[src/rtl/hazard_scoreboard_if.sv]
// Hazard unit bundle: D-stage decode flags/fields in, stall and forwarding
// selects plus the stall-cycle counter out.
interface hazard_scoreboard_if #(
    parameter int CNT_W = 16
);
    logic [4:0]       d_rs;
    logic [4:0]       d_rt;
    logic [4:0]       d_a3;
    logic             d_r_cal;
    logic             d_i_cal;
    logic             d_load;
    logic             d_store;
    logic             d_branch;
    logic             d_cbcl;
    logic             d_j_reg;
    logic             d_link;
    logic             d_sll;
    logic             stall;
    logic [1:0]       fwd_rs_d;
    logic [1:0]       fwd_rt_d;
    logic [1:0]       fwd_rs_e;
    logic [1:0]       fwd_rt_e;
    logic             fwd_rt_m;
    logic [CNT_W-1:0] stall_cnt;

    // Decoder side: drives the D-stage fields, observes the hazard decisions.
    modport master (
        output d_rs, d_rt, d_a3, d_r_cal, d_i_cal, d_load, d_store,
               d_branch, d_cbcl, d_j_reg, d_link, d_sll,
        input  stall, fwd_rs_d, fwd_rt_d, fwd_rs_e, fwd_rt_e, fwd_rt_m,
               stall_cnt
    );

    // Hazard unit side.
    modport slave (
        input  d_rs, d_rt, d_a3, d_r_cal, d_i_cal, d_load, d_store,
               d_branch, d_cbcl, d_j_reg, d_link, d_sll,
        output stall, fwd_rs_d, fwd_rt_d, fwd_rs_e, fwd_rt_e, fwd_rt_m,
               stall_cnt
    );
endinterface

[src/rtl/hazard_scoreboard.sv]
// Hazard scoreboard for the 5-stage core. Tracks in-flight destinations in a
// shadow E/M/W pipeline with Tnew countdowns, stalls D using Tuse/Tnew, picks
// the nearest ready forwarding source for D, E and M, and counts stall cycles.
module hazard_scoreboard #(
    parameter int CNT_W = 16
) (
    input  logic                  clk,
    input  logic                  reset,
    hazard_scoreboard_if.slave    hz
);

    localparam logic [1:0] TUSE_NONE = 2'd3;

    // Shadow pipeline state
    logic [4:0]       e_rs_q,   e_rs_d;
    logic [4:0]       e_rt_q,   e_rt_d;
    logic [4:0]       e_a3_q,   e_a3_d;
    logic [1:0]       e_tnew_q, e_tnew_d;
    logic [4:0]       m_rt_q,   m_rt_d;
    logic [4:0]       m_a3_q,   m_a3_d;
    logic [1:0]       m_tnew_q, m_tnew_d;
    logic [4:0]       w_a3_q,   w_a3_d;
    logic [CNT_W-1:0] stall_cnt_q, stall_cnt_d;

    // Combinational decisions
    logic [1:0] tuse_rs_s;
    logic [1:0] tuse_rt_s;
    logic [4:0] new_a3_s;
    logic [1:0] new_tnew_s;
    logic       stall_rs_s;
    logic       stall_rt_s;
    logic       stall_s;

    // A stage holds the operand only if it writes a real (non-$0) register.
    function automatic logic reg_match(input logic [4:0] a3, input logic [4:0] r);
        return (a3 != 5'd0) && (a3 == r);
    endfunction

    // D-stage source: E (3) > M (2) > W (1) > GRF (0); a stage whose result
    // is not ready yet is skipped so an older ready copy can still be used.
    function automatic logic [1:0] fwd_sel_d(
        input logic [4:0] r,
        input logic [4:0] ea3, input logic [1:0] etnew,
        input logic [4:0] ma3, input logic [1:0] mtnew,
        input logic [4:0] wa3
    );
        logic [1:0] sel;
        if (reg_match(ea3, r) && (etnew == 2'd0)) begin
            sel = 2'd3;
        end else if (reg_match(ma3, r) && (mtnew == 2'd0)) begin
            sel = 2'd2;
        end else if (reg_match(wa3, r)) begin
            sel = 2'd1;
        end else begin
            sel = 2'd0;
        end
        return sel;
    endfunction

    // E-stage source: M (2) > W (1) > pipe register (0).
    function automatic logic [1:0] fwd_sel_e(
        input logic [4:0] r,
        input logic [4:0] ma3, input logic [1:0] mtnew,
        input logic [4:0] wa3
    );
        logic [1:0] sel;
        if (reg_match(ma3, r) && (mtnew == 2'd0)) begin
            sel = 2'd2;
        end else if (reg_match(wa3, r)) begin
            sel = 2'd1;
        end else begin
            sel = 2'd0;
        end
        return sel;
    endfunction

    // Operand Tuse from the D-stage instruction class (3 = operand unused).
    always_comb begin
        tuse_rs_s = TUSE_NONE;
        tuse_rt_s = TUSE_NONE;
        if (hz.d_branch || hz.d_cbcl || hz.d_j_reg) begin
            tuse_rs_s = 2'd0;
            tuse_rt_s = 2'd0;
        end else if (hz.d_r_cal) begin
            tuse_rs_s = hz.d_sll ? TUSE_NONE : 2'd1;
            tuse_rt_s = 2'd1;
        end else if (hz.d_i_cal || hz.d_load || hz.d_store) begin
            tuse_rs_s = 2'd1;
            tuse_rt_s = hz.d_store ? 2'd2 : TUSE_NONE;
        end else begin
            tuse_rs_s = TUSE_NONE;
            tuse_rt_s = TUSE_NONE;
        end
    end

    // Tnew of the D instruction on entry to E; non-writers enter with a3=0.
    always_comb begin
        new_a3_s   = hz.d_a3;
        new_tnew_s = 2'd0;
        if (hz.d_load) begin
            new_tnew_s = 2'd2;
        end else if (hz.d_r_cal || hz.d_i_cal) begin
            new_tnew_s = 2'd1;
        end else if (hz.d_link || hz.d_cbcl) begin
            new_tnew_s = 2'd0;
        end else begin
            new_a3_s   = 5'd0;
            new_tnew_s = 2'd0;
        end
    end

    // Stall when an operand is needed before its in-flight producer is ready.
    always_comb begin
        stall_rs_s = 1'b0;
        stall_rt_s = 1'b0;
        if (tuse_rs_s != TUSE_NONE) begin
            stall_rs_s = (reg_match(e_a3_q, hz.d_rs) && (tuse_rs_s < e_tnew_q)) ||
                         (reg_match(m_a3_q, hz.d_rs) && (tuse_rs_s < m_tnew_q));
        end else begin
            stall_rs_s = 1'b0;
        end
        if (tuse_rt_s != TUSE_NONE) begin
            stall_rt_s = (reg_match(e_a3_q, hz.d_rt) && (tuse_rt_s < e_tnew_q)) ||
                         (reg_match(m_a3_q, hz.d_rt) && (tuse_rt_s < m_tnew_q));
        end else begin
            stall_rt_s = 1'b0;
        end
        stall_s = stall_rs_s || stall_rt_s;
    end

    // Shadow pipeline advance and saturating stall counter next state.
    always_comb begin
        w_a3_d   = m_a3_q;
        m_rt_d   = e_rt_q;
        m_a3_d   = e_a3_q;
        m_tnew_d = (e_tnew_q == 2'd0) ? 2'd0 : (e_tnew_q - 2'd1);
        e_rs_d   = 5'd0;
        e_rt_d   = 5'd0;
        e_a3_d   = 5'd0;
        e_tnew_d = 2'd0;
        if (stall_s) begin
            e_rs_d   = 5'd0;
            e_rt_d   = 5'd0;
            e_a3_d   = 5'd0;
            e_tnew_d = 2'd0;
        end else begin
            e_rs_d   = hz.d_rs;
            e_rt_d   = hz.d_rt;
            e_a3_d   = new_a3_s;
            e_tnew_d = new_tnew_s;
        end
        stall_cnt_d = stall_cnt_q;
        if (stall_s && (stall_cnt_q != {CNT_W{1'b1}})) begin
            stall_cnt_d = stall_cnt_q + {{(CNT_W-1){1'b0}}, 1'b1};
        end else begin
            stall_cnt_d = stall_cnt_q;
        end
    end

    // State registers; reset drops every in-flight entry.
    always_ff @(posedge clk) begin
        if (reset) begin
            e_rs_q      <= 5'd0;
            e_rt_q      <= 5'd0;
            e_a3_q      <= 5'd0;
            e_tnew_q    <= 2'd0;
            m_rt_q      <= 5'd0;
            m_a3_q      <= 5'd0;
            m_tnew_q    <= 2'd0;
            w_a3_q      <= 5'd0;
            stall_cnt_q <= {CNT_W{1'b0}};
        end else begin
            e_rs_q      <= e_rs_d;
            e_rt_q      <= e_rt_d;
            e_a3_q      <= e_a3_d;
            e_tnew_q    <= e_tnew_d;
            m_rt_q      <= m_rt_d;
            m_a3_q      <= m_a3_d;
            m_tnew_q    <= m_tnew_d;
            w_a3_q      <= w_a3_d;
            stall_cnt_q <= stall_cnt_d;
        end
    end

    assign hz.stall     = stall_s;
    assign hz.fwd_rs_d  = fwd_sel_d(hz.d_rs, e_a3_q, e_tnew_q, m_a3_q, m_tnew_q, w_a3_q);
    assign hz.fwd_rt_d  = fwd_sel_d(hz.d_rt, e_a3_q, e_tnew_q, m_a3_q, m_tnew_q, w_a3_q);
    assign hz.fwd_rs_e  = fwd_sel_e(e_rs_q, m_a3_q, m_tnew_q, w_a3_q);
    assign hz.fwd_rt_e  = fwd_sel_e(e_rt_q, m_a3_q, m_tnew_q, w_a3_q);
    assign hz.fwd_rt_m  = reg_match(w_a3_q, m_rt_q);
    assign hz.stall_cnt = stall_cnt_q;

endmodule
[src/flat_wrapper.sv]
// flat-port wrapper written by rule: the top's interface ports become plain ports
module hazard_scoreboard_flat 
#(
    parameter int CNT_W = 16
)
  (clk, reset, hz_d_rs, hz_d_rt, hz_d_a3, hz_d_r_cal, hz_d_i_cal, hz_d_load, hz_d_store, hz_d_branch, hz_d_cbcl, hz_d_j_reg, hz_d_link, hz_d_sll, hz_stall, hz_fwd_rs_d, hz_fwd_rt_d, hz_fwd_rs_e, hz_fwd_rt_e, hz_fwd_rt_m, hz_stall_cnt);
  hazard_scoreboard_if #(.CNT_W(CNT_W)) hz_i ();
  input  logic clk;
  input  logic reset;
  input wire logic [$bits(hz_i.d_rs)-1:0] hz_d_rs;
  input wire logic [$bits(hz_i.d_rt)-1:0] hz_d_rt;
  input wire logic [$bits(hz_i.d_a3)-1:0] hz_d_a3;
  input wire logic [$bits(hz_i.d_r_cal)-1:0] hz_d_r_cal;
  input wire logic [$bits(hz_i.d_i_cal)-1:0] hz_d_i_cal;
  input wire logic [$bits(hz_i.d_load)-1:0] hz_d_load;
  input wire logic [$bits(hz_i.d_store)-1:0] hz_d_store;
  input wire logic [$bits(hz_i.d_branch)-1:0] hz_d_branch;
  input wire logic [$bits(hz_i.d_cbcl)-1:0] hz_d_cbcl;
  input wire logic [$bits(hz_i.d_j_reg)-1:0] hz_d_j_reg;
  input wire logic [$bits(hz_i.d_link)-1:0] hz_d_link;
  input wire logic [$bits(hz_i.d_sll)-1:0] hz_d_sll;
  output wire logic [$bits(hz_i.stall)-1:0] hz_stall;
  output wire logic [$bits(hz_i.fwd_rs_d)-1:0] hz_fwd_rs_d;
  output wire logic [$bits(hz_i.fwd_rt_d)-1:0] hz_fwd_rt_d;
  output wire logic [$bits(hz_i.fwd_rs_e)-1:0] hz_fwd_rs_e;
  output wire logic [$bits(hz_i.fwd_rt_e)-1:0] hz_fwd_rt_e;
  output wire logic [$bits(hz_i.fwd_rt_m)-1:0] hz_fwd_rt_m;
  output wire logic [$bits(hz_i.stall_cnt)-1:0] hz_stall_cnt;
  assign hz_i.d_rs = hz_d_rs;
  assign hz_i.d_rt = hz_d_rt;
  assign hz_i.d_a3 = hz_d_a3;
  assign hz_i.d_r_cal = hz_d_r_cal;
  assign hz_i.d_i_cal = hz_d_i_cal;
  assign hz_i.d_load = hz_d_load;
  assign hz_i.d_store = hz_d_store;
  assign hz_i.d_branch = hz_d_branch;
  assign hz_i.d_cbcl = hz_d_cbcl;
  assign hz_i.d_j_reg = hz_d_j_reg;
  assign hz_i.d_link = hz_d_link;
  assign hz_i.d_sll = hz_d_sll;
  assign hz_stall = hz_i.stall;
  assign hz_fwd_rs_d = hz_i.fwd_rs_d;
  assign hz_fwd_rt_d = hz_i.fwd_rt_d;
  assign hz_fwd_rs_e = hz_i.fwd_rs_e;
  assign hz_fwd_rt_e = hz_i.fwd_rt_e;
  assign hz_fwd_rt_m = hz_i.fwd_rt_m;
  assign hz_stall_cnt = hz_i.stall_cnt;
  hazard_scoreboard #(.CNT_W(CNT_W)) u_core (.clk(clk), .reset(reset), .hz(hz_i));
endmodule
[config.mk]
export PLATFORM = asap7
export DESIGN_NAME = hazard_scoreboard_flat
export DESIGN_NICKNAME = d
export VERILOG_FILES = /design/src/rtl/hazard_scoreboard_if.sv /design/src/rtl/hazard_scoreboard.sv /design/src/flat_wrapper.sv
export SDC_FILE = /design/constraint.sdc
export NUM_CORES = 1
export LEC_CHECK = 0
export CAP_MARGIN = 20
export CORE_MARGIN = 1.2
export CORE_UTILIZATION = 40
export CORNER = BC
export CTS_CLUSTER_SIZE = 8
export DETAILED_ROUTE_END_ITERATION = 6
export DONT_BUFFER_PORTS = 1
export HOLD_SLACK_MARGIN = 12.0
export PLACE_DENSITY = 0.56
export SYNTH_ARGS = -nofsm -noshare
export SYNTH_HDL_FRONTEND = slang
export SYNTH_SLANG_ARGS = --single-unit
[constraint.sdc]
# times in ps, capacitances in fF
create_clock -name clk -period 240 [get_ports clk]
set_input_delay 36 -clock clk [delete_from_list [all_inputs] [get_ports clk]]
set_output_delay 36 -clock clk [all_outputs]
set_load 2 [all_outputs]
# Word level (Yosys, flattened, before mapping)
# Index checks and enable logic that the tools add are counted.
# Widths: inputs -> output; s select.
dict set report totals {
  register_bits 50
  in_bits 26
  output_inout_bits 26
  elab_cells 94
}
dict set report classes {
  n_addsub 2
  magnitude_cmp 4
  eq_ne 14
  mux 25
  n_reduce_logical 39
}
# op count
set ops {}
lappend ops {{$eq 5x5->1} 11}
lappend ops {{$mux 2} 14}
lappend ops {{$logic_and 1x1->1} 22}
lappend ops {{$add 16x1->16 const B} 1}
lappend ops {{$ne 16x16->1 const B} 1}
lappend ops {{$mux 5} 3}
lappend ops {{$reduce_bool 5->1} 3}
lappend ops {{$logic_or 1x1->1} 9}
lappend ops {{$lt 2x2->1} 4}
lappend ops {{$mux 1} 8}
lappend ops {{$logic_not 2->1} 2}
lappend ops {{$ne 2x2->1 const B} 2}
lappend ops {{$reduce_or 2->1} 2}
lappend ops {{$reduce_or 3->1} 1}
lappend ops {{$sub 2x1->2 const B} 1}

# Depth between registers and ports, before layout
# Gate-level depths: netlist of run 1.
dict set report depth {
  word_depth 11
  ltp_mapped 9
  ltp_nobuf 7
}

# Least setup slack after synthesis of run 1
# OpenSTA, ideal clock, no wires.
dict set report synth_timing {
  kind {register to register}
  start {register u_core.stall_cnt_q[3] (netlist: u_core.hz.stall_cnt[3])}
  end {register u_core.stall_cnt_q[8] (netlist: u_core.hz.stall_cnt[8])}
  arrival_time_ps 248.1
  t_required_ps 229.9
  setup_slack_ps -18.2
  stages_incl_launch_ff 9
  synth_period_minus_slack_ps 258.2
  cell_sequence {DFFHQNx1 > OR5x1 > OR4x2 > OR4x2 > NOR2x2 > AO21x2 > BUFx6f > OAI21x1 > OA211x2}
}
dict set report synth_between {
  elab_chain_len 2
  elab_cells_between_ends 3
  classes_between {1 x add/sub; 1 x eq/ne; 1 x reduce/logical}
}
# item line_no
set synth_lines {}
lappend synth_lines {{start: declaration} hazard_scoreboard.sv:23} ;# logic [CNT_W-1:0] stall_cnt_q, stall_cnt_d;
lappend synth_lines {{start signal: assignment} hazard_scoreboard.sv:171} ;# stall_cnt_q <= {CNT_W{1'b0}};
lappend synth_lines {{start signal: assignment} hazard_scoreboard.sv:181} ;# stall_cnt_q <= stall_cnt_d;
lappend synth_lines {{parallel branches: the longest is 2 deep, another holds $add 16x1->16} n/a}
# Several ways; the timed one is not identified.
# A chain may end at the register's enable or synchronous reset.

# Final worst setup path of run 1
dict set report layout_timing {
  start {register u_core.m_a3_q[2]}
  end {output hz_fwd_rs_e[0]}
}
dict set report layout_between {
  elab_chain_len 4
  elab_cells_between_ends 5
  classes_between {1 x eq/ne; 1 x mux; 3 x reduce/logical}
}
# item line_no
set layout_lines {}
lappend layout_lines {{start: declaration} hazard_scoreboard.sv:20} ;# logic [4:0] m_a3_q, m_a3_d;
lappend layout_lines {{start signal: assignment} hazard_scoreboard.sv:178} ;# m_a3_q <= m_a3_d;
lappend layout_lines {{$eq 5x5->1 / $reduce_bool 5->1 (equally long branches)} hazard_scoreboard.sv:36} ;# return (a3 != 5'd0) && (a3 == r);
lappend layout_lines {{$logic_and 1x1->1 (*)} hazard_scoreboard.sv:36}
lappend layout_lines {{$logic_and 1x1->1 (*)} hazard_scoreboard.sv:67} ;# if (reg_match(ma3, r) && (mtnew == 2'd0)) begin
lappend layout_lines {{$mux 2 (*)} hazard_scoreboard.sv:67}
lappend layout_lines {{end: declaration} flat_wrapper.sv:25} ;# output wire logic [$bits(hz_i.fwd_rs_e)-1:0] hz_fwd_rs_e;
# Every way passes the cells marked *; elsewhere a longest branch is shown, timed or not.

==> run_summary.xml, run 1 <==
<?xml version="1.0" encoding="UTF-8"?>
<metrics>
  <group name="power_and_ir_drop">
    <metric name="switching_share_of_total_power" unit="%">24.8</metric>
    <metric name="p_comb_share" unit="%">21.9</metric>
    <metric name="pwr-share-clk" unit="%">26.3</metric>
    <metric name="power_density" unit="mW/mm²">12800</metric>
    <metric name="tot_pwr" unit="W">0.000648</metric>
    <metric name="pwr-share-seq" unit="%">51.8</metric>
    <metric name="total_switching_power" unit="W">0.000160</metric>
    <metric name="static-leakage-power" unit="nW">38.2</metric>
    <metric name="p_int" unit="W">0.000488</metric>
    <metric name="irDropWorstVdd" unit="mV">3.99</metric>
  </group>
  <group name="timing">
    <metric name="drv_slew" unit="">0</metric>
    <metric name="layout_worst_path_cycle_share" unit="%">106</metric>
    <metric name="rel_slew_slack" unit="%">74.0</metric>
    <metric name="clock.fmax" unit="MHz">3940</metric>
    <metric name="clock-skew-final" unit="ps">5.50</metric>
    <metric name="tightest_slew" unit="ps">83.3</metric>
    <metric name="timing.final.crit_period" unit="ps">254</metric>
    <metric name="rsz0062_at_grt" unit="">yes</metric>
    <metric name="postLayoutSetupSlackWorst" unit="ps">-13.6</metric>
    <metric name="setup_viol_count_final" unit="">19</metric>
    <metric name="report.final.hold_viol_count" unit="">0</metric>
  </group>
  <group name="run_status">
    <metric name="status" unit="">finished, violations left</metric>
    <metric name="failed_checks" unit="">setup timing</metric>
  </group>
  <group name="route">
    <metric name="routed-via-count" unit="">2724</metric>
    <metric name="drc_errors" unit="">0</metric>
    <metric name="dr.first_iter.drc_count" unit="">48</metric>
    <metric name="average_wire_length_per_cell_after_detail_routing" unit="µm">1.94</metric>
    <metric name="totalWireLength" unit="µm">839</metric>
    <metric name="dr.pass1.iters" unit="">3</metric>
    <metric name="post_drt_via_cell_ratio" unit="">6.29</metric>
    <metric name="ant_nets" unit="">0</metric>
  </group>
  <group name="worst_hold_path">
    <metric name="worst_hold_path_type" unit="">input pin to flop</metric>
  </group>
  <group name="cells_and_area">
    <metric name="multi_input_comb_area" unit="µm²">24.3</metric>
    <metric name="final_layout_size_suffix_gt1_share" unit="%">55.7</metric>
    <metric name="final_nets" unit="">386</metric>
    <metric name="area_delta_synth_final" unit="%">25.9</metric>
    <metric name="antennaDiodeCount" unit="">0</metric>
    <metric name="sequential_cell_area" unit="µm²">14.6</metric>
    <metric name="fillerInstances" unit="">486</metric>
  </group>
  <group name="die">
    <metric name="coreArea" unit="µm²">96.6</metric>
    <metric name="die_area" unit="µm²">154</metric>
    <metric name="floorplan.initialDensity" unit="%">41.5</metric>
    <metric name="ios" unit="">52</metric>
    <metric name="fp.dieW" unit="µm">12.4</metric>
    <metric name="die_y" unit="µm">12.4</metric>
    <metric name="std_cell_rows" unit="">36</metric>
  </group>
  <group name="setup_path">
    <metric name="critical_path_class" unit="">flop to output port</metric>
    <metric name="crit_path_cell_trace" unit="">BUFx3, AND5x2, INVx2, AND3x4, AND4x2, INVx1, AND4x1</metric>
    <metric name="path_buf_inv" unit="">3</metric>
    <metric name="worst_setup_path_end_kind" unit="">output port</metric>
    <metric name="worst_path_required_time" unit="ps">204</metric>
    <metric name="path_delay_family" unit="">simple AND/OR/NAND/NOR gates</metric>
    <metric name="critical_path.max_fanout" unit="">3</metric>
    <metric name="timing.critical_path.slowest_stage_cell" unit="">DFFHQNx1</metric>
    <metric name="cp.arrival" unit="ps">218</metric>
    <metric name="cpPeakStageDelay" unit="ps">50</metric>
    <metric name="kind_of_start_point_of_the_critical_path" unit="">flop</metric>
  </group>
  <group name="synth">
    <metric name="ys_types" unit="">33</metric>
    <metric name="synthesis.instances" unit="">284</metric>
    <metric name="yosysWarningCount" unit="">1</metric>
    <metric name="netlist_top_cells_count" unit="">DFFHQNx1, XOR2x2, INVx1, XNOR2x2, NOR2x1</metric>
    <metric name="synth_area_per_cell" unit="µm²">0.141</metric>
    <metric name="yosys.area.top_type_share" unit="%">36.4</metric>
    <metric name="postSynthRegisterBits" unit="">50</metric>
    <metric name="synth-seq-area-share" unit="%">36.4</metric>
    <metric name="postSynth.topFlopCell" unit="">DFFHQNx1</metric>
    <metric name="syn-cell-area" unit="µm²">40.1</metric>
    <metric name="top_area_cells_in_the_synthesized_netlist" unit="">DFFHQNx1, XOR2x2, XNOR2x2, NOR2x1, AND3x1</metric>
    <metric name="synthArstFlopShare" unit="%">0</metric>
    <metric name="synth.largest_area_cell" unit="">DFFHQNx1</metric>
    <metric name="synth_most_common_cell" unit="">DFFHQNx1</metric>
    <metric name="postSynthNetCount" unit="">310</metric>
  </group>
  <group name="placement">
    <metric name="dp_slack" unit="ps">0.347</metric>
    <metric name="io_buffer_count" unit="">0</metric>
    <metric name="place.gp.congestion" unit="">0.541</metric>
    <metric name="place_hpwl" unit="µm">597</metric>
  </group>
  <group name="global_route">
    <metric name="grt_overflow" unit="">0</metric>
    <metric name="grt_first_pass_wirelength" unit="µm">1300</metric>
    <metric name="grt_max_degree" unit="">20</metric>
    <metric name="grt_use_total" unit="%">6.65</metric>
    <metric name="grt_pass1_vias" unit="">2673</metric>
  </group>
  <group name="clocking">
    <metric name="clk-insertion-delay-late" unit="ps">43</metric>
    <metric name="cts_inserted_buffers" unit="">5</metric>
    <metric name="clock_slew_at_reported_path_ffs" unit="ps">33</metric>
    <metric name="root_buffer_cell" unit="">BUFx2</metric>
    <metric name="clkSinkCount" unit="">50</metric>
    <metric name="ctsHtreeMaxLevel" unit="">2</metric>
    <metric name="tritoncts" unit="">built</metric>
    <metric name="cts-root-to-sink-buffers" unit="">2</metric>
  </group>
  <group name="flow_run">
    <metric name="cap_viol_max_count" unit="">0</metric>
  </group>
</metrics>
-- final timing paths --
check / from / to / slack [ps] / cells past startpoint
max: u_core.m_a3_q[2] / hz_fwd_rs_e[0] / -14 / 7
min: hz_d_rs[2] / u_core.e_rs_q[2] / 14 / 3
max reg2reg: u_core.m_a3_q[3] / u_core.hz.stall_cnt[13] / -11 / 9
min reg2reg: u_core.hz.stall_cnt[15] / u_core.hz.stall_cnt[15] / 40 / 1
-- flip-flops by register name (all words and copies together) (netlist names) --
name                 count
u_core.e_a3_q            5
u_core.e_rs_q            5
u_core.hz.stall_cnt     16
u_core.e_tnew_q          2
u_core.m_tnew_q          2
u_core.e_rt_q            5
u_core.m_rt_q            5
u_core.m_a3_q            5
u_core.w_a3_q            5
-- worst reg2reg max path, stage delays in order (launching register included) --
cell      delay, ps
DFFHQNx1         48
BUFx3            18
XOR2x2           24
AND5x2           25
AND4x2           26
AOI21x1          10
BUFx3            18
AO21x2           25
OR3x4            36
AOI221x1         11
-- layout by cell type, fill, tap and decap left out, drive strengths merged --
cell type	netlist	routed
AOI21	5	5
AOI221	1	1
NOR2	20	20
AO22	1	1
OR4	6	6
XNOR2	26	26
INV	26	26
AO21	8	8
AOI211	1	1
NAND3	1	1
BUF	15	92
AO32	4	4
OR3	10	10
OAI21	9	9
OR2	5	5
AND4	14	14
AND5	3	3
OA21	1	1
AND3	18	18
AND2	14	14
XOR2	30	30
OR5	2	2
NAND2	5	5
OA211	9	9
DFFHQN	50	50
-- metal layers --
layer	wire, µm	up-vias	share of wire [%]	GRT usage, %
M6	0	0	0	0
M4	84	38	10	3.07
M2	315	1447	38	14.0
M5	41	0	4.9	2.00
M3	398	133	47	13.4
M7	0	-	0	0
M1	-	1106	-	-
-- kinds of logic after synthesis --
family / count (synthesis) / synth area share [%]
simple gates: 98 / 24.1
xor+xnor: 56 / 22.4
flops: 50 / 36.4
buf+inv: 41 / 5.93
compound gates: 39 / 11.2
-- stage by stage --
| step | TNS, ps | util (%) | area (µm²) | cells | hold WS, ps |
|---|---|---|---|---|---|
| 3_5_place_dp | 0 | 44.9 | 43.3 | 367 | 35.7 |
| 4_1_cts | -110 | 50.5 | 48.8 | 425 | 12.3 |
| 6_report | -135 | 52.3 | 50.5 | 433 | 13.9 |
| 5_1_grt | -333 | 52.3 | 50.5 | 433 | 12.1 |
| 3_3_place_gp | 0 | 44.9 | 43.3 | 367 | 35.6 |
| 2_1_floorplan | -107 | - | 40.1 | 284 | 35.5 |
-- power groups by stage --
| stage | clock network (W) | registers (W) | logic (W) |
|---|---|---|---|
| 6_report | 0.000171 | 0.000336 | 0.000142 |
| 5_1_grt | 0.000180 | 0.000337 | 0.000148 |
| 4_1_cts | 0.000173 | 0.000336 | 0.000133 |
| 3_5_place_dp | 0 | 0.000347 | 0.000106 |
| 3_3_place_gp | 0 | 0.000347 | 0.000105 |
| 2_1_floorplan | 0 | 0.000343 | 0.000101 |
-- what timing repair did --
action | in CTS | in global routing
gates resized for setup | 13 | 27
setup buffers | 10 | 5
endpoints found under the setup margin | 9 | 32
pin swaps | 16 | 24
hold buffers | 40 | 2
endpoints found under the hold margin | 36 | 2
gates cloned | 0 | 2
-- final cells by class --
type / instances / share of cell area (%)
sequential: 50 / 28.9
multi-input combinational: 193 / 48.2
clock buffer: 8 / 1.56
inverter: 26 / 2.34
tap: 72 / 4.16
timing repair buffer: 84 / 14.8
No activity file was read; power rests on OpenSTA's default activity.
==> inputs of run 2 (changes only) <==
TNS_END_PERCENT = 30   (was default)
==> run 2 against run 1 <==
Net effect:
- the run still ends with setup timing unresolved
- die area did not move
- count of clock-buffer cells in the layout stayed put
- core utilization is 1.4 points lower
- first-iteration DRC count is 27% higher
- critical path type unchanged
==> run_summary.xml, run 2 (synthesis gave the netlist of run 1 again) <==
<?xml version="1.0" encoding="UTF-8"?>
<metrics>
  <group name="global_route">
    <metric name="grt_pass1_vias" unit="">2602</metric>
    <metric name="grt_first_pass_wirelength" unit="µm">1310</metric>
    <metric name="grt_overflow" unit="">0</metric>
    <metric name="grt_use_total" unit="%">6.71</metric>
    <metric name="grt_max_degree" unit="">20</metric>
  </group>
  <group name="route">
    <metric name="drc_errors" unit="">0</metric>
    <metric name="dr.pass1.iters" unit="">4</metric>
    <metric name="totalWireLength" unit="µm">822</metric>
    <metric name="uppermost_signal_routing_layer_after_detailed_routing" unit="">M5</metric>
    <metric name="routed-via-count" unit="">2767</metric>
    <metric name="ant_nets" unit="">0</metric>
    <metric name="average_wire_length_per_cell_after_detail_routing" unit="µm">1.92</metric>
    <metric name="post_drt_via_cell_ratio" unit="">6.46</metric>
    <metric name="dr.first_iter.drc_count" unit="">61</metric>
    <metric name="drt-m2-wl" unit="µm">330</metric>
    <metric name="route.m4.wl" unit="µm">70</metric>
    <metric name="m3_length" unit="µm">382</metric>
  </group>
  <group name="setup_path">
    <metric name="worst_setup_path_end_kind" unit="">output port</metric>
    <metric name="worstReg2RegEnd" unit="">u_core.hz.stall_cnt[13]</metric>
    <metric name="kind_of_start_point_of_the_critical_path" unit="">flop</metric>
    <metric name="worst-r2r-cell-count" unit="">9</metric>
    <metric name="worst-r2r-setup-slack" unit="ps">-8</metric>
    <metric name="critical_path.max_fanout" unit="">4</metric>
    <metric name="worst_path_required_time" unit="ps">204</metric>
    <metric name="critical_path.reg2reg.startpoint" unit="">u_core.m_a3_q[0]</metric>
    <metric name="critical_path_class" unit="">flop to output port</metric>
    <metric name="cp.arrival" unit="ps">219</metric>
  </group>
  <group name="cells_and_area">
    <metric name="final_nets" unit="">381</metric>
    <metric name="final_common_cell" unit="">DFFHQNx1</metric>
    <metric name="final_layout_size_suffix_gt1_share" unit="%">55.6</metric>
    <metric name="layout_common_cells" unit="">DFFHQNx1, BUFx2, BUFx3</metric>
    <metric name="antennaDiodeCount" unit="">0</metric>
    <metric name="largest_register_ff_count" unit="">16</metric>
    <metric name="area_delta_synth_final" unit="%">22.5</metric>
    <metric name="util_after_layout" unit="%">50.9</metric>
  </group>
  <group name="worst_hold_path">
    <metric name="min_delay_worst_endpoint" unit="">u_core.e_rs_q[2]</metric>
    <metric name="number_of_instances_on_the_worst_hold_path" unit="">3</metric>
    <metric name="worst_hold_path_type" unit="">input pin to flop</metric>
    <metric name="worstHoldStart" unit="">hz_d_rs[2]</metric>
  </group>
  <group name="timing">
    <metric name="clock-skew-final" unit="ps">4.44</metric>
    <metric name="timing.final.crit_period" unit="ps">255</metric>
    <metric name="layout_worst_path_cycle_share" unit="%">106</metric>
    <metric name="rsz0062_at_grt" unit="">yes</metric>
    <metric name="tightest_slew" unit="ps">83.1</metric>
    <metric name="clock.fmax" unit="MHz">3920</metric>
    <metric name="postLayoutSetupSlackWorst" unit="ps">-14.9</metric>
    <metric name="report.final.hold_viol_count" unit="">0</metric>
    <metric name="drv_slew" unit="">0</metric>
    <metric name="setup_viol_count_final" unit="">16</metric>
    <metric name="rel_slew_slack" unit="%">74.0</metric>
  </group>
  <group name="clocking">
    <metric name="clkSinkCount" unit="">50</metric>
    <metric name="clock_slew_at_reported_path_ffs" unit="ps">34</metric>
    <metric name="tritoncts" unit="">built</metric>
    <metric name="ctsHtreeMaxLevel" unit="">2</metric>
    <metric name="cts_inserted_buffers" unit="">5</metric>
    <metric name="root_buffer_cell" unit="">BUFx2</metric>
    <metric name="clk-insertion-delay-late" unit="ps">42</metric>
    <metric name="cts-root-to-sink-buffers" unit="">2</metric>
  </group>
  <group name="run_status">
    <metric name="status" unit="">finished, violations left</metric>
    <metric name="failed_checks" unit="">setup timing</metric>
  </group>
  <group name="die">
    <metric name="die_area" unit="µm²">154</metric>
    <metric name="die_y" unit="µm">12.4</metric>
    <metric name="floorplan.initialDensity" unit="%">41.5</metric>
    <metric name="std_cell_rows" unit="">36</metric>
    <metric name="ios" unit="">52</metric>
    <metric name="fp.dieW" unit="µm">12.4</metric>
    <metric name="coreArea" unit="µm²">96.6</metric>
  </group>
  <group name="power_and_ir_drop">
    <metric name="power_density" unit="mW/mm²">13100</metric>
    <metric name="tot_pwr" unit="W">0.000643</metric>
    <metric name="irDropWorstVdd" unit="mV">3.34</metric>
    <metric name="static-leakage-power" unit="nW">35.9</metric>
  </group>
  <group name="placement">
    <metric name="io_buffer_count" unit="">0</metric>
    <metric name="place_hpwl" unit="µm">596</metric>
    <metric name="dp_slack" unit="ps">-0.692</metric>
    <metric name="place.gp.congestion" unit="">0.546</metric>
  </group>
  <group name="flow_run">
    <metric name="cap_viol_max_count" unit="">0</metric>
  </group>
</metrics>
-- run 2: changes by cell type in the layout (fill, tap and decap cells not counted), sizes merged --
cell / change
BUF: -5
-- run 2: how the worst max path moves through the flow --
stage / from / to / slack, ps
floorplan: u_core.hz.stall_cnt[0] / u_core.hz.stall_cnt[8] / -16
global placement: u_core.m_a3_q[4] / u_core.hz.stall_cnt[3] / 2
detailed placement: u_core.m_a3_q[4] / u_core.hz.stall_cnt[3] / -0.7
CTS: u_core.m_a3_q[1] / hz_fwd_rs_e[0] / -14
global route: u_core.m_a3_q[2] / hz_fwd_rs_e[0] / -21
finish: u_core.m_a3_q[2] / hz_fwd_rt_d[0] / -15
-- run 2: repair_timing --
item,4_1_cts,5_1_grt
setup buffers,10,1
endpoints found under the hold margin,36,0
pin swaps,14,12
resized for setup,9,11
endpoints found under the setup margin,13,34
hold buffers,41,0
-- run 2: report_power, final --
group          internal [W]  total, W  switching, W
registers          0.000322  0.000336     0.0000132
clock network     0.0000721  0.000173      0.000101
logic             0.0000882  0.000135     0.0000466
total              0.000483  0.000643      0.000161
-- run 2: layer usage --
layer  vias up  global-route usage (%)
M2        1476                    14.8
M3         154                    13.2
M5           0                    2.00
M4          41                    2.75
M6           0                       0
M7           -                       0
M1        1096                       -
-- run 2: critical path, cell delays in order (launching register included) --
cell      delay (ps)
DFFHQNx1          50
BUFx3             18
AND5x2            30
INVx2              7
AND3x4            22
BUFx3             16
NAND2x1            9
AO32x1            25
-- run 2: cell type report --
type / count / area [µm²]
fillers: 496 / 47.5
multi-input cells: 193 / 23.9
flip-flops and latches: 50 / 14.6
repair buffers: 79 / 6.58
well taps: 72 / 2.10
inverters: 26 / 1.20
clock buffers: 8 / 0.787
-- run 2: per-stage QoR --
step	hold WS, ps	TNS (ps)	std cells	area (µm²)
finish	15.1	-116	428	49.1
global route	12.3	-256	428	49.1
CTS	14.6	-113	427	48.7
detailed placement	35.3	-1.08	368	43.4
global placement	35.2	0	368	43.4
floorplan	35.5	-111	284	40.1
==> inputs of run 3 (changes only) <==
RECOVER_POWER = 50   (was default)
==> run 3 against run 2 <==
Net effect:
- the run still ends with setup timing unresolved
- first-iteration DRC count did not move
- global-route usage did not move
- total power barely moved
- core utilization barely moved
- clock power barely moved
- via count did not move
- die area did not move
- fmax barely moved
- worst setup slack barely moved
- register-to-register slack barely moved
- wire length did not move
- critical path type unchanged
- highest routed layer unchanged
==> run_summary.xml, run 3 (synthesis gave the netlist of run 1 again) <==
<?xml version="1.0" encoding="UTF-8"?>
<metrics>
  <group name="placement">
    <metric name="place.gp.congestion" unit="">0.546</metric>
    <metric name="place_hpwl" unit="µm">596</metric>
    <metric name="io_buffer_count" unit="">0</metric>
  </group>
  <group name="timing">
    <metric name="tightest_slew" unit="ps">83.1</metric>
    <metric name="setup_viol_count_final" unit="">16</metric>
    <metric name="rsz0062_at_grt" unit="">yes</metric>
    <metric name="clock.fmax" unit="MHz">3920</metric>
    <metric name="postLayoutSetupSlackWorst" unit="ps">-14.9</metric>
    <metric name="timing.final.crit_period" unit="ps">255</metric>
    <metric name="hold-worst-slack" unit="ps">15.1</metric>
    <metric name="layout_worst_path_cycle_share" unit="%">106</metric>
    <metric name="report.final.hold_viol_count" unit="">0</metric>
    <metric name="rel_slew_slack" unit="%">74.0</metric>
    <metric name="clock-skew-final" unit="ps">4.44</metric>
    <metric name="drv_slew" unit="">0</metric>
  </group>
  <group name="worst_hold_path">
    <metric name="worstHoldStart" unit="">hz_d_rs[2]</metric>
    <metric name="worst_hold_path_type" unit="">input pin to flop</metric>
  </group>
  <group name="route">
    <metric name="route.m4.wl" unit="µm">70</metric>
    <metric name="dr.first_iter.drc_count" unit="">61</metric>
    <metric name="routed-via-count" unit="">2767</metric>
    <metric name="drt-m2-wl" unit="µm">330</metric>
    <metric name="average_wire_length_per_cell_after_detail_routing" unit="µm">1.92</metric>
    <metric name="dr.pass1.iters" unit="">4</metric>
    <metric name="drc_errors" unit="">0</metric>
    <metric name="ant_nets" unit="">0</metric>
    <metric name="m3_length" unit="µm">382</metric>
    <metric name="totalWireLength" unit="µm">822</metric>
    <metric name="post_drt_via_cell_ratio" unit="">6.46</metric>
  </group>
  <group name="power_and_ir_drop">
    <metric name="static-leakage-power" unit="nW">35.8</metric>
    <metric name="irDropWorstVdd" unit="mV">3.34</metric>
    <metric name="tot_pwr" unit="W">0.000643</metric>
    <metric name="power_density" unit="mW/mm²">13100</metric>
  </group>
  <group name="clocking">
    <metric name="root_buffer_cell" unit="">BUFx2</metric>
    <metric name="cts-root-to-sink-buffers" unit="">2</metric>
    <metric name="cts_inserted_buffers" unit="">5</metric>
    <metric name="clkSinkCount" unit="">50</metric>
    <metric name="tritoncts" unit="">built</metric>
    <metric name="ctsHtreeMaxLevel" unit="">2</metric>
    <metric name="clock_slew_at_reported_path_ffs" unit="ps">34</metric>
    <metric name="clk-insertion-delay-late" unit="ps">42</metric>
  </group>
  <group name="setup_path">
    <metric name="critical_path.reg2reg.startpoint" unit="">u_core.m_a3_q[0]</metric>
    <metric name="timing.critical_path.from" unit="">u_core.m_a3_q[2]</metric>
    <metric name="worst_path_required_time" unit="ps">204</metric>
    <metric name="worst_setup_path_end_kind" unit="">output port</metric>
    <metric name="critical_path_class" unit="">flop to output port</metric>
    <metric name="kind_of_start_point_of_the_critical_path" unit="">flop</metric>
    <metric name="cp.arrival" unit="ps">219</metric>
    <metric name="critical_path.max_fanout" unit="">4</metric>
  </group>
  <group name="die">
    <metric name="die_y" unit="µm">12.4</metric>
    <metric name="floorplan.initialDensity" unit="%">41.5</metric>
    <metric name="coreArea" unit="µm²">96.6</metric>
    <metric name="die_area" unit="µm²">154</metric>
    <metric name="std_cell_rows" unit="">36</metric>
    <metric name="fp.dieW" unit="µm">12.4</metric>
    <metric name="ios" unit="">52</metric>
  </group>
  <group name="run_status">
    <metric name="failed_checks" unit="">setup timing</metric>
    <metric name="status" unit="">finished, violations left</metric>
  </group>
  <group name="cells_and_area">
    <metric name="antennaDiodeCount" unit="">0</metric>
    <metric name="layout_common_cells" unit="">DFFHQNx1, BUFx2, BUFx3</metric>
    <metric name="final_nets" unit="">381</metric>
    <metric name="final_common_cell" unit="">DFFHQNx1</metric>
    <metric name="area_delta_synth_final" unit="%">22.4</metric>
    <metric name="largest_register_ff_count" unit="">16</metric>
    <metric name="final_layout_size_suffix_gt1_share" unit="%">55.6</metric>
    <metric name="fillerInstances" unit="">496</metric>
  </group>
  <group name="global_route">
    <metric name="grt_max_degree" unit="">20</metric>
    <metric name="grt_use_total" unit="%">6.71</metric>
    <metric name="grt_overflow" unit="">0</metric>
    <metric name="grt_first_pass_wirelength" unit="µm">1310</metric>
    <metric name="grt_pass1_vias" unit="">2602</metric>
  </group>
  <group name="flow_run">
    <metric name="cap_viol_max_count" unit="">0</metric>
  </group>
</metrics>
-- run 3: cell count changes in the layout (fill, tap and decap cells not counted) --
| cell | previous run | this run |
|---|---|---|
| BUFx2 | 47 | 49 |
| BUFx3 | 33 | 31 |
-- run 3: timing repair --
| item | 4_1_cts | 5_1_grt |
|---|---|---|
| hold buffers | 41 | 0 |
| endpoints found under the setup margin | 13 | 34 |
| gates resized for setup | 9 | 11 |
| pin swaps | 14 | 12 |
| hold endpoints to repair | 36 | 0 |
| setup buffers | 10 | 1 |
-- run 3: worst paths after layout --
kind,endpoint,cells past startpoint,slack [ps]
min reg2reg,u_core.hz.stall_cnt[15],1,41
max reg2reg,u_core.hz.stall_cnt[13],9,-7
min,u_core.e_rs_q[2],3,15
max,hz_fwd_rt_d[0],7,-15
-- run 3: layout make-up --
cell class	count	area [µm²]	area share, %
inverter	26	1.20	2.44
clock buffer	8	0.787	1.60
timing repair buffer	79	6.55	13.3
sequential	50	14.6	29.7
multi-input combinational	193	23.9	48.6
tap	72	2.10	4.28
-- run 3: routing by layer --
layer  vias up  GRT usage, %  part of all wire, %
M7           -             0                    0
M6           0             0                    0
M5           0          2.00                  4.6
M4          41          2.75                  8.5
M3         154          13.2                   46
M2        1476          14.8                   40
M1        1096             -                    -
-- run 3: report_power, final --
| group | switching (W) | internal (W) |
|---|---|---|
| logic | 0.0000466 | 0.0000879 |
| registers | 0.0000132 | 0.000322 |
| clock network | 0.000101 | 0.0000721 |
-- run 3: critical path: stages, from the launching register on --
cell	delay, ps
DFFHQNx1	50
BUFx3	18
AND5x2	30
INVx2	7
AND3x4	22
BUFx3	16
NAND2x1	9
AO32x1	25
-- run 3: per-stage QoR --
step	utilization [%]	setup slack (ps)	cell area [µm²]	TNS (ps)	instances
2_1_floorplan	-	-15.7	40.1	-111	284
3_3_place_gp	44.9	2.25	43.4	0	368
3_5_place_dp	44.9	-0.692	43.4	-1.08	368
4_1_cts	50.5	-14.1	48.7	-113	427
5_1_grt	50.8	-21.5	49.1	-248	428
6_report	50.8	-14.9	49.1	-111	428
